--- config.mk ---
export PLATFORM = asap7
export DESIGN_NAME = servo_pwm_decoder
export DESIGN_NICKNAME = d
export VERILOG_FILES = /design/src/rtl/servo_pwm_decoder.sv
export SDC_FILE = /design/constraint.sdc
export NUM_CORES = 1
export LEC_CHECK = 0
export BUFFER_PORTS_ARGS = -buffer_cell BUFx2_ASAP7_75t_R
export CORE_MARGIN = 1
export CORE_UTILIZATION = 50
export CORNER = BC
export DETAILED_ROUTE_END_ITERATION = 8
export GPL_ROUTABILITY_DRIVEN = 0
export HOLD_SLACK_MARGIN = 6.0
export PLACE_DENSITY = 0.71
export RECOVER_POWER = 25
export SLEW_MARGIN = 40
export SYNTH_ARGS = -nofsm -noshare
export SYNTH_HDL_FRONTEND = slang
export SYNTH_SLANG_ARGS = --single-unit
--- constraint.sdc ---
# times in ps, capacitances in fF
create_clock -name clock -period 2190 [get_ports clock]
set_input_delay 438 -clock clock [delete_from_list [all_inputs] [get_ports clock]]
set_output_delay 438 -clock clock [all_outputs]
set_load 5 [all_outputs]
--- src/rtl/servo_pwm_decoder.sv ---
// Four-channel servo pulse-width decoder: measures each channel's high time with
// counters and turns it into an 8-bit duty code, flagging channels that go quiet.
module servo_pwm_decoder #(
  parameter int MIN_TICKS      = 50000,
  parameter int STEP_TICKS     = 196,
  parameter int MAX_HIGH_TICKS = 125000,
  parameter int TIMEOUT_TICKS  = 1250000
) (
  input  logic       clock,
  input  logic       reset,
  input  logic [3:0] PWMIn,
  input  logic [1:0] channelselect,
  output logic [7:0] duty,
  output logic [3:0] newdata,
  output logic [3:0] lost
);

  localparam int NCH = 4;
  localparam logic [16:0] W_MIN     = 17'(MIN_TICKS);
  localparam logic [16:0] W_MAX     = 17'(MAX_HIGH_TICKS);
  localparam logic [7:0]  STEP_LAST = 8'(STEP_TICKS - 1);
  localparam logic [20:0] TMO_MAX   = 21'(TIMEOUT_TICKS);

  typedef enum logic [1:0] {
    IDLE  = 2'd0,
    HIGH  = 2'd1,
    STUCK = 2'd2
  } state_t;

  function automatic logic [16:0] width_sat_inc(input logic [16:0] v);
    return (v == '1) ? v : v + 17'd1;
  endfunction

  function automatic logic [7:0] code_sat_inc(input logic [7:0] v);
    return (v == 8'hFF) ? v : v + 8'd1;
  endfunction

  function automatic logic [20:0] tmo_sat_inc(input logic [20:0] v);
    return (v >= TMO_MAX) ? TMO_MAX : v + 21'd1;
  endfunction

  logic        v1, v2;
  logic [3:0]  s1, s2, h, armed;
  logic [3:0]  rise, fall, start, latch;
  state_t      state     [NCH];
  state_t      state_nxt [NCH];
  logic [16:0] wcnt      [NCH];
  logic [16:0] wcnt_inc  [NCH];
  logic [7:0]  step      [NCH];
  logic [7:0]  acc       [NCH];
  logic [7:0]  duty_q    [NCH];
  logic [20:0] tmo       [NCH];

  // A channel only measures once its synchronized pin has been seen low after
  // reset, so a pin already high at release is not mistaken for a rising edge.
  assign rise = s2 & ~h & armed;
  assign fall = ~s2 & h;
  assign duty = duty_q[channelselect];

  always_comb begin
    start = '0;
    latch = '0;
    for (int i = 0; i < NCH; i++) begin
      state_nxt[i] = state[i];
      wcnt_inc[i]  = width_sat_inc(wcnt[i]);
      case (state[i])
        IDLE: begin
          if (rise[i]) begin
            start[i]     = 1'b1;
            state_nxt[i] = HIGH;
          end
        end
        HIGH: begin
          if (fall[i]) begin
            latch[i]     = (wcnt[i] <= W_MAX);
            state_nxt[i] = IDLE;
          end else if (s2[i] && (wcnt_inc[i] > W_MAX)) begin
            state_nxt[i] = STUCK;
          end
        end
        STUCK: begin
          if (fall[i]) state_nxt[i] = IDLE;
        end
        default: state_nxt[i] = IDLE;
      endcase
    end
  end

  always_ff @(posedge clock or posedge reset) begin
    if (reset) begin
      v1      <= 1'b0;
      v2      <= 1'b0;
      s1      <= '0;
      s2      <= '0;
      h       <= '0;
      armed   <= '0;
      newdata <= '0;
      lost    <= '1;
      for (int i = 0; i < NCH; i++) begin
        state[i]  <= IDLE;
        wcnt[i]   <= '0;
        step[i]   <= '0;
        acc[i]    <= '0;
        duty_q[i] <= '0;
        tmo[i]    <= '0;
      end
    end else begin
      // synchronizer / edge-history stage
      v1      <= 1'b1;
      v2      <= v1;
      s1      <= PWMIn;
      s2      <= s1;
      h       <= s2;
      armed   <= armed | ({NCH{v2}} & ~s2);
      newdata <= latch;
      // measurement stage: the rise cycle counts as the first high clock
      for (int i = 0; i < NCH; i++) begin
        state[i] <= state_nxt[i];
        if (start[i]) begin
          wcnt[i] <= 17'd1;
          step[i] <= '0;
          acc[i]  <= '0;
        end else if ((state[i] == HIGH) && s2[i]) begin
          wcnt[i] <= wcnt_inc[i];
          if (wcnt[i] >= W_MIN) begin
            if (step[i] == STEP_LAST) begin
              step[i] <= '0;
              acc[i]  <= code_sat_inc(acc[i]);
            end else begin
              step[i] <= step[i] + 8'd1;
            end
          end
        end
        if (latch[i]) begin
          duty_q[i] <= acc[i];
          tmo[i]    <= '0;
          lost[i]   <= 1'b0;
        end else begin
          tmo[i] <= tmo_sat_inc(tmo[i]);
          if (tmo_sat_inc(tmo[i]) == TMO_MAX) lost[i] <= 1'b1;
        end
      end
    end
  end

endmodule

==> metrics.cfg, run 1 <==
[status]
status=finished, final reports clean

[clock_network]
cts_setup_buffers=0
cts_root_buffer=BUFx4
cts_hold_buf=0
clk_pin_slew_ps=11
htree_levels=2
cts_tree=built
cts_buffers=36
clock_latency_ps=73
ctsResizeCount=0
numClockSinks=282
cts.path.max_buffers=3

[route]
remaining_drc_errors=0
wl_m3_um=1922
wl_m4_um=283
routed_wl_um=3708
via_per_inst=7.485
final_antenna_net_count=0
wl_m2_um=1425
dr.pass1.iters=4
dr_total_vias=14319
drt_iter0_drc=326
routedWlPerCell_um=1.938
dr.max_layer_used=M5

[worst_setup_path]
worst_ep_required_time_ps=1752
arrival_ps=574
path_cells=BUFx2 -> NAND2x1 -> OA211x2 -> AO21x1 -> BUFx2
cpPeakStageDelay_ps=44
critPathKind=in2out
start_kind=input port
critical_path.slowest_cell=BUFx2
path_max_fanout=32
crit_path_frequent_cell=BUFx2
end_kind=output pin

[sta]
finClkSkew_ps=5.036
tightest_slew_ps=162.2
setup_viol=0
slew_violations=0
final.min_clock_period_ps=1012
tns_ps=0
period_share_pct=46.20
fmax_ghz=0.9883
slew-limit-headroom_pct=49.30
finalHoldViolCount=0
grt_setup_unrepaired=no

[floorplanning]
die_h_um=22.86
fp.dieW_um=22.86
row_count=76
core_um2=426.6
ios=24
start_util_pct=51.01
die_area_um2=522.7

[synth]
yosysTopAreaCell=DFFASRHQNx1
synthCells=1439
synth-seq-cells=282
synthTopCellsByArea=DFFASRHQNx1 49%, OAI21x1 4.4%, OR3x1 3.9%
async_flop_share_pct=100.0
synth_cell_types=40
syn_area_per_cell_um2=0.1512
synthTopCellsByCount=282 x DFFASRHQNx1, 118 x INVx1, 97 x OR3x1
synth_warnings=1
yosysMostFrequentCell=DFFASRHQNx1
synth_top_area_share_pct=49.12
synth_area_um2=217.6
ys.flop_type=DFFASRHQNx1
seq_area_frac_synth_pct=49.12

[min_path]
hold_path.class=reg2reg

[global_routing]
grt-ovfl-total=0
grt_first_pass_wirelength_um=6154
grt_max_degree=126
grt_usage_pct=8.497
grt_pass1_vias=13162

[layout]
design_area_um2=242.3
antenna_cells=0
fin_nets=1745
area_growth_pct=11.32
drive_gt1_share_pct=23.34

[pwr]
p_leak_uw=0.1156
power_density_mw_per_mm2=1959
irDropWorstVdd_mv=0.7639

[placement]
placed_area_um2=232.6
portBuffers=23
hpwl_um=2482

[flow_run]
drv_cap=0

final timing paths:
check	startpoint	end	slack (ps)	cells after the start
worst max-delay path	channelselect[1]	duty[3]	1178	5
worst min-delay path	s1[3]$_DFF_PP0_	s2[3]$_DFF_PP0_	31	1
worst max register to register	wcnt[27]$_DFFE_PP0P_	tmo[22]$_DFF_PP0_	1813	8
worst min register to register	s1[3]$_DFF_PP0_	s2[3]$_DFF_PP0_	31	1
max in group asynchronous	reset	lost[0]$_DFFE_PP1P_	1588	5
min in group asynchronous	reset	s1[2]$_DFF_PP0_	393	2
metrics by stage:
stage / std cells / utilization [%] / setup WS, ps / hold WS, ps / total power (uW)
final: 1913 / 56.79 / 1178 / 31.44 / 474.6
after global routing: 1913 / 56.79 / 1173 / 32.78 / 491.2
after CTS: 1911 / 56.68 / 1180 / 31.71 / 476.8
after detailed placement: 1849 / 54.53 / 1180 / 31.56 / 303.5
after global placement: 1849 / 54.53 / 1182 / 31.00 / 301.8
after floorplan: 1721 / - / 1020 / 30.83 / 294.3
sequential cells by signal (all words and copies together) (netlist names):
signal / flops
newdata: 4
tmo: 84
wcnt: 68
v2: 1
duty_q: 32
h: 4
armed: 4
step: 32
state: 8
v1: 1
acc: 32
s1: 4
s2: 4
lost: 4
metal layers:
layer,vias to the layer above,GRT usage (%)
M2,8267,20.30
M7,-,0
M4,66,1.713
M3,612,17.66
M5,0,1.861
M6,0,0
M1,5374,-
cells in the final DEF (no fill, tap or decap), drive strengths merged, types with 6 or more instances in the layout:
cell	n
AND5	18
AOI211	8
XOR2	46
AND3	87
NOR3	6
OAI21	83
XNOR2	17
TIEHI	283
AOI21	30
NOR2	48
OR4	52
OR5	21
OR3	100
AND2	87
OA211	46
INV	125
OR2	45
DFFASRHQN	282
BUF	85
NAND2	77
AND4	23
OA21	76
AO21	94
cells by family (layout without fill, tap and decap cells):
kind of cell | after synthesis | after routing | share of synthesized area [%]
other | 1 | 283 | 0.02010
AND/OR/NAND/NOR | 568 | 568 | 24.28
flip-flops | 282 | 282 | 49.12
AO/OA/AOI/OAI | 355 | 355 | 17.75
buffers and inverters | 170 | 210 | 4.161
XOR/XNOR | 63 | 63 | 4.670
report_power, final:
| part | switching [uW] | internal [uW] |
|---|---|---|
| Clock | 71.5 | 102 |
| Combinational | 51.1 | 52.8 |
| Sequential | 29.5 | 168 |
| Total | 152 | 322 |
layout make-up:
cell class	count	area, um^2
fillers	2148	184.4
flip-flops and latches	282	106.9
multi-input cells	986	101.5
tie cells	283	12.38
clock buffers	57	8.733
inverters	120	5.278
well taps	152	4.432
repair buffers	28	2.639
clock inverters	5	0.4228
worst max-delay path, delay by kind of cell:
family | cells | cell delay (ps)
buffers and inverters | 2 | 65
AND/OR/NAND/NOR | 1 | 9
AO/OA/AOI/OAI | 2 | 48
No activity file was read; power rests on OpenSTA's default activity.
==> run 2, diff against run 1 <==
PLACE_DENSITY = 0.74   (was 0.71)
clock period = 830 ps   (was 2190 ps; I/O delays follow)
==> run 2 against run 1 <==
- global-route usage fell by 0.056 points
- critical endpoint unchanged
- clock-buffer cell count fell by 1
- sequential share of layout area rose by 0.19 points
- via count rose by 0.44%
- wire length fell by 1.3%
- power rose to 2.6 times the previous value
- sequential power rose to 2.6 times the previous value
==> metrics.cfg, run 2 (same netlist as run 1, synthesis figures left out) <==
[route]
wl_m2_um=1435  ; +0.70%
wl_m4_um=316  ; +12%
routed_wl_um=3661  ; -1.3%
via_per_inst=7.538  ; +0.70%
remaining_drc_errors=0  ; unchanged
dr_total_vias=14382  ; +0.44%
final_antenna_net_count=0  ; unchanged
dr.pass1.iters=4  ; unchanged
wl_m3_um=1832  ; -4.7%
routedWlPerCell_um=1.919  ; -1.0%
drt_iter0_drc=442  ; +36%

[clock_network]
cts_tree=built
clock_latency_ps=73  ; about the same
htree_levels=2  ; unchanged
cts_buffers=34  ; -5.6%
clk_pin_slew_ps=13  ; +2 ps
ctsResizeCount=0  ; unchanged
cts_root_buffer=BUFx4
numClockSinks=282  ; unchanged
cts_setup_buffers=0  ; unchanged
cts.path.max_buffers=3  ; unchanged
cts_hold_buf=0  ; unchanged

[layout]
antenna_cells=0  ; unchanged
fin_cells=1908  ; -0.26%
top_regs=tmo: 84 flops, wcnt: 68 flops
drive_gt1_share_pct=23.35  ; about the same
area_growth_pct=10.85
final_common_cell=TIEHIx1
fin_nets=1742  ; -0.17%
fill_cells=2140  ; -0.37%
largest_reg_flops=84  ; unchanged
final_util_pct=56.55  ; -0.24 points
top_register=tmo
final_cell_mix=283 x TIEHIx1, 282 x DFFASRHQNx1, 119 x INVx1, 97 x OR3x1, 94 x AO21x1

[global_routing]
grt_first_pass_wirelength_um=6130  ; -0.39%
gr-usage-m3_pct=16.89  ; -0.78 points
grt_max_degree=79  ; -37%
grt_pass1_vias=12992  ; -1.3%
grt_usage_pct=8.441  ; -0.056 points
use_m4_pct=1.919  ; +0.21 points
gr-usage-m2_pct=21.02  ; +0.72 points
top_usage_layer=M2
grt-ovfl-total=0  ; unchanged

[min_path]
hold-path-endpoint=s2[1]$_DFF_PP0_
whs_path_depth=1  ; unchanged
min_from=s1[1]$_DFF_PP0_
hold_path.class=reg2reg

[placement]
post-place-cells=1850  ; +0.054%
portBuffers=23  ; unchanged
hpwl_um=2520  ; +1.5%

[worst_setup_path]
rr_startpoint=wcnt[24]$_DFFE_PP0P_
worst_r2r_path_depth=8  ; unchanged
arrival_ps=300  ; -274 ps
rr_endpoint=tmo[29]$_DFF_PP0_
start_kind=input port
critPathKind=in2out
worst_ep_required_time_ps=664  ; -1088 ps
end_kind=output pin
path_max_fanout=32  ; unchanged
r2r_slack_ps=459  ; -1353 ps

[sta]
finClkSkew_ps=5.277  ; +0.2416 ps
slew_violations=0  ; unchanged
tightest_slew_ps=228.6  ; +66.39 ps
final.min_clock_period_ps=466.0
slew-limit-headroom_pct=28.55  ; -21 points
grt_setup_unrepaired=no
fmax_ghz=2.146
setup_viol=0  ; unchanged
finalHoldViolCount=0  ; unchanged
tns_ps=0  ; unchanged
period_share_pct=56.14

[floorplanning]
start_util_pct=51.01  ; unchanged
core_um2=426.6  ; unchanged
fp.dieW_um=22.86  ; unchanged
die_h_um=22.86  ; unchanged
row_count=76  ; unchanged
die_area_um2=522.7  ; unchanged
ios=24  ; unchanged

[status]
status=finished, final reports clean

[pwr]
irDropWorstVdd_mv=2.332  ; +210%
p_leak_uw=0.1146  ; -0.83%
p_total_uw=1228  ; +160%
power_density_mw_per_mm2=5091  ; +160%

[flow_run]
drv_cap=0  ; unchanged

[run 2: cell types whose count changed in the layout (fill, tap and decap cells not counted), moves of 2 or more]
cell     previous run  this run
BUFx12              6         1
BUFx8              34        39
BUFx16f             2         0
BUFx3               2         0
INVx3               3         1
NAND2x1            77        75
NAND2x2             0         2
[run 2: area by class of cell]
cell class	instances	area [um^2]	share of cell area, %
clock inverter	2	0.1604	0.06648
sequential	282	106.9	44.31
clock buffer	56	8.369	3.469
tie	283	12.38	5.131
inverter	120	5.263	2.182
multi-input combinational	986	101.6	42.13
timing repair buffer	27	2.114	0.8763
tap	152	4.432	1.837
[run 2: power breakdown]
| part | switching [uW] | total, uW | internal (uW) |
|---|---|---|---|
| sequential | 80.7 | 524 | 444 |
| clock | 181 | 432 | 251 |
| combinational | 134 | 272 | 138 |
[run 2: worst max-delay path by stage]
| stage | startpoint | end | slack, ps |
|---|---|---|---|
| 2_1_floorplan | reset | lost[0]$_DFFE_PP1P_ | 294 |
| 3_3_place_gp | channelselect[1] | duty[5] | 369 |
| 3_5_place_dp | channelselect[1] | duty[4] | 367 |
| 4_1_cts | channelselect[1] | duty[4] | 367 |
| 5_1_grt | channelselect[1] | duty[4] | 361 |
| 6_report | channelselect[1] | duty[3] | 364 |
[run 2: layer usage]
metal,up-vias,part of all wire (%)
M5,0,2.0
M4,63,8.6
M7,-,0
M6,0,0
M1,5367,-
M3,761,50
M2,8191,39
[run 2: stage by stage]
step	instance area [um^2]	hold slack (ps)	setup WS, ps
CTS	241.8	28.95	367.1
finish	241.2	27.86	364.0
floorplan	230.0	30.83	294.1
global placement	232.6	31.01	369.2
detailed placement	233.3	31.42	367.1
global route	241.2	29.91	361.4
[run 2: worst max-delay path, stage by stage]
cell and delay (ps):
BUFx2 45, NAND2x1 10, OA211x2 29, AO21x1 16, BUFx2 19
==> run 3, diff against run 2 <==
PLACE_DENSITY = 0.71   (was 0.74)
clock period = 433 ps   (was 830 ps; I/O delays follow)
==> run 3 against run 2 <==
- final cell count increased by 0.68%
- sequential share of layout area decreased by 0.35 points
- non-clock buffer count increased by 11
- first-iteration DRC count decreased by 2.0%
- core utilization increased by 0.44 points
- combinational power increased by 93%
- clock-buffer cell count increased by 3
- die area unchanged
- largest power group unchanged
- highest routed layer unchanged
==> metrics.cfg, run 3 (same netlist as run 1, synthesis figures left out) <==
[worst_setup_path]
start_kind=input port
critPathKind=in2out
end_kind=output pin
arrival_ps=225  ; -75 ps
path_max_fanout=32  ; unchanged
worst_ep_required_time_ps=346  ; -318 ps

[layout]
top_register=tmo
area_growth_pct=11.72
final_common_cell=TIEHIx1
design_area_um2=243.1  ; +0.79%
fill_cells=2216  ; +3.6%
antenna_cells=0  ; unchanged
top_regs=tmo: 84 flops, wcnt: 68 flops
final_cell_mix=283 x TIEHIx1, 282 x DFFASRHQNx1, 118 x INVx1, 97 x OR3x1, 94 x AO21x1
drive_gt1_share_pct=23.97  ; +0.62 points
fin_nets=1755  ; +0.75%
largest_reg_flops=84  ; unchanged
fin_cells=1921  ; +0.68%

[sta]
fmax_ghz=3.207
setup_viol=0  ; unchanged
whs_ps=12.97  ; -14.90 ps
finalHoldViolCount=0  ; unchanged
final.min_clock_period_ps=311.8
grt_setup_unrepaired=no
tightest_slew_ps=174.9  ; -53.74 ps
finClkSkew_ps=4.821  ; -0.4561 ps
slew_violations=0  ; unchanged
slew-limit-headroom_pct=45.35  ; +17 points
period_share_pct=72.01
tns_ps=0  ; unchanged

[global_routing]
grt_max_degree=103  ; +30%
grt-ovfl-total=0  ; unchanged
grt_pass1_vias=13021  ; +0.22%
grt_first_pass_wirelength_um=6156  ; +0.42%
grt_usage_pct=8.499  ; +0.058 points

[route]
dr.pass1.iters=5  ; +1
dr_total_vias=14327  ; -0.38%
wl_m2_um=1439  ; +0.28%
wl_m3_um=1895  ; +3.4%
routedWlPerCell_um=1.932  ; +0.68%
remaining_drc_errors=0  ; unchanged
dr.max_layer_used=M5
wl_m4_um=305  ; -3.5%
via_per_inst=7.458  ; -1.1%
routed_wl_um=3711  ; +1.4%
drt_iter0_drc=433  ; -2.0%
final_antenna_net_count=0  ; unchanged

[floorplanning]
ios=24  ; unchanged
row_count=76  ; unchanged
die_area_um2=522.7  ; unchanged
fp.dieW_um=22.86  ; unchanged
core_um2=426.6  ; unchanged
start_util_pct=51.01  ; unchanged
die_h_um=22.86  ; unchanged

[clock_network]
cts_setup_buffers=0  ; unchanged
clk_pin_slew_ps=11  ; -2 ps
cts_tree=built
numClockSinks=282  ; unchanged
clock_latency_ps=73  ; about the same
cts_root_buffer=BUFx4
htree_levels=2  ; unchanged
cts.path.max_buffers=3  ; unchanged
cts_buffers=36  ; +5.9%
ctsResizeCount=0  ; unchanged
cts_hold_buf=0  ; unchanged

[pwr]
irDropWorstVdd_mv=5.719  ; +150%
p_leak_uw=0.1166  ; +1.7%
power_density_mw_per_mm2=9954  ; +96%
p_total_uw=2420  ; +97%

[min_path]
hold_path.class=in2reg

[status]
status=finished, final reports clean

[placement]
portBuffers=23  ; unchanged
hpwl_um=2524  ; +0.16%
post-place-cells=1859  ; +0.49%
placed_area_um2=233.6  ; +0.14%

[flow_run]
drv_cap=0  ; unchanged

## run 3: changes by cell type in the layout (fill, tap and decap cells not counted), moves of 3 or more
cell,change
BUFx12,+6
BUFx2,+3
BUFx3,+8
BUFx8,-3
## run 3: path summary, 6_finish.rpt
kind / from / end / depth (start not counted) / slack (ps)
worst max-delay path: channelselect[1] / duty[3] / 4 / 121
worst min-delay path: PWMIn[2] / s1[2]$_DFF_PP0_ / 1 / 13
worst max register to register: wcnt[63]$_DFFE_PP0P_ / tmo[64]$_DFF_PP0_ / 7 / 122
worst min register to register: s1[0]$_DFF_PP0_ / s2[0]$_DFF_PP0_ / 1 / 31
max in group asynchronous: reset / lost[1]$_DFFE_PP1P_ / 4 / 203
min in group asynchronous: reset / tmo[9]$_DFF_PP0_ / 2 / 41
## run 3: final cells by class
cell class              instances  area [um^2]  share of cell area (%)
flip-flops and latches        282        106.9                   43.97
multi-input cells             986        101.6                   41.80
tie cells                     283        12.38                   5.091
clock buffers                  59        9.244                   3.802
inverters                     120        5.278                   2.171
well taps                     152        4.432                   1.823
repair buffers                 38        3.208                   1.319
clock inverters                 1      0.07290                 0.02998
## run 3: routing by layer
layer / up-vias / GRT usage, %
M7: - / 0
M6: 0 / 0
M5: 0 / 1.441
M4: 69 / 1.993
M3: 676 / 17.30
M2: 8190 / 20.90
M1: 5392 / -
## run 3: worst max-delay path, cell delays in order
cell and delay [ps]:
BUFx2 37, OA211x2 43, AO21x1 19, BUFx2 21
## run 3: stage by stage
stage          utilization, %  setup slack [ps]
4_1_cts                 56.94             126.0
3_3_place_gp            54.76             127.8
5_1_grt                 56.99             115.3
6_report                56.99             121.2
3_5_place_dp            54.76             125.8
2_1_floorplan               -             97.67
## run 3: power breakdown
group	internal (uW)	total [uW]	switching, uW
logic	268	525	257
clock network	541	893	352
registers	851	1000	151
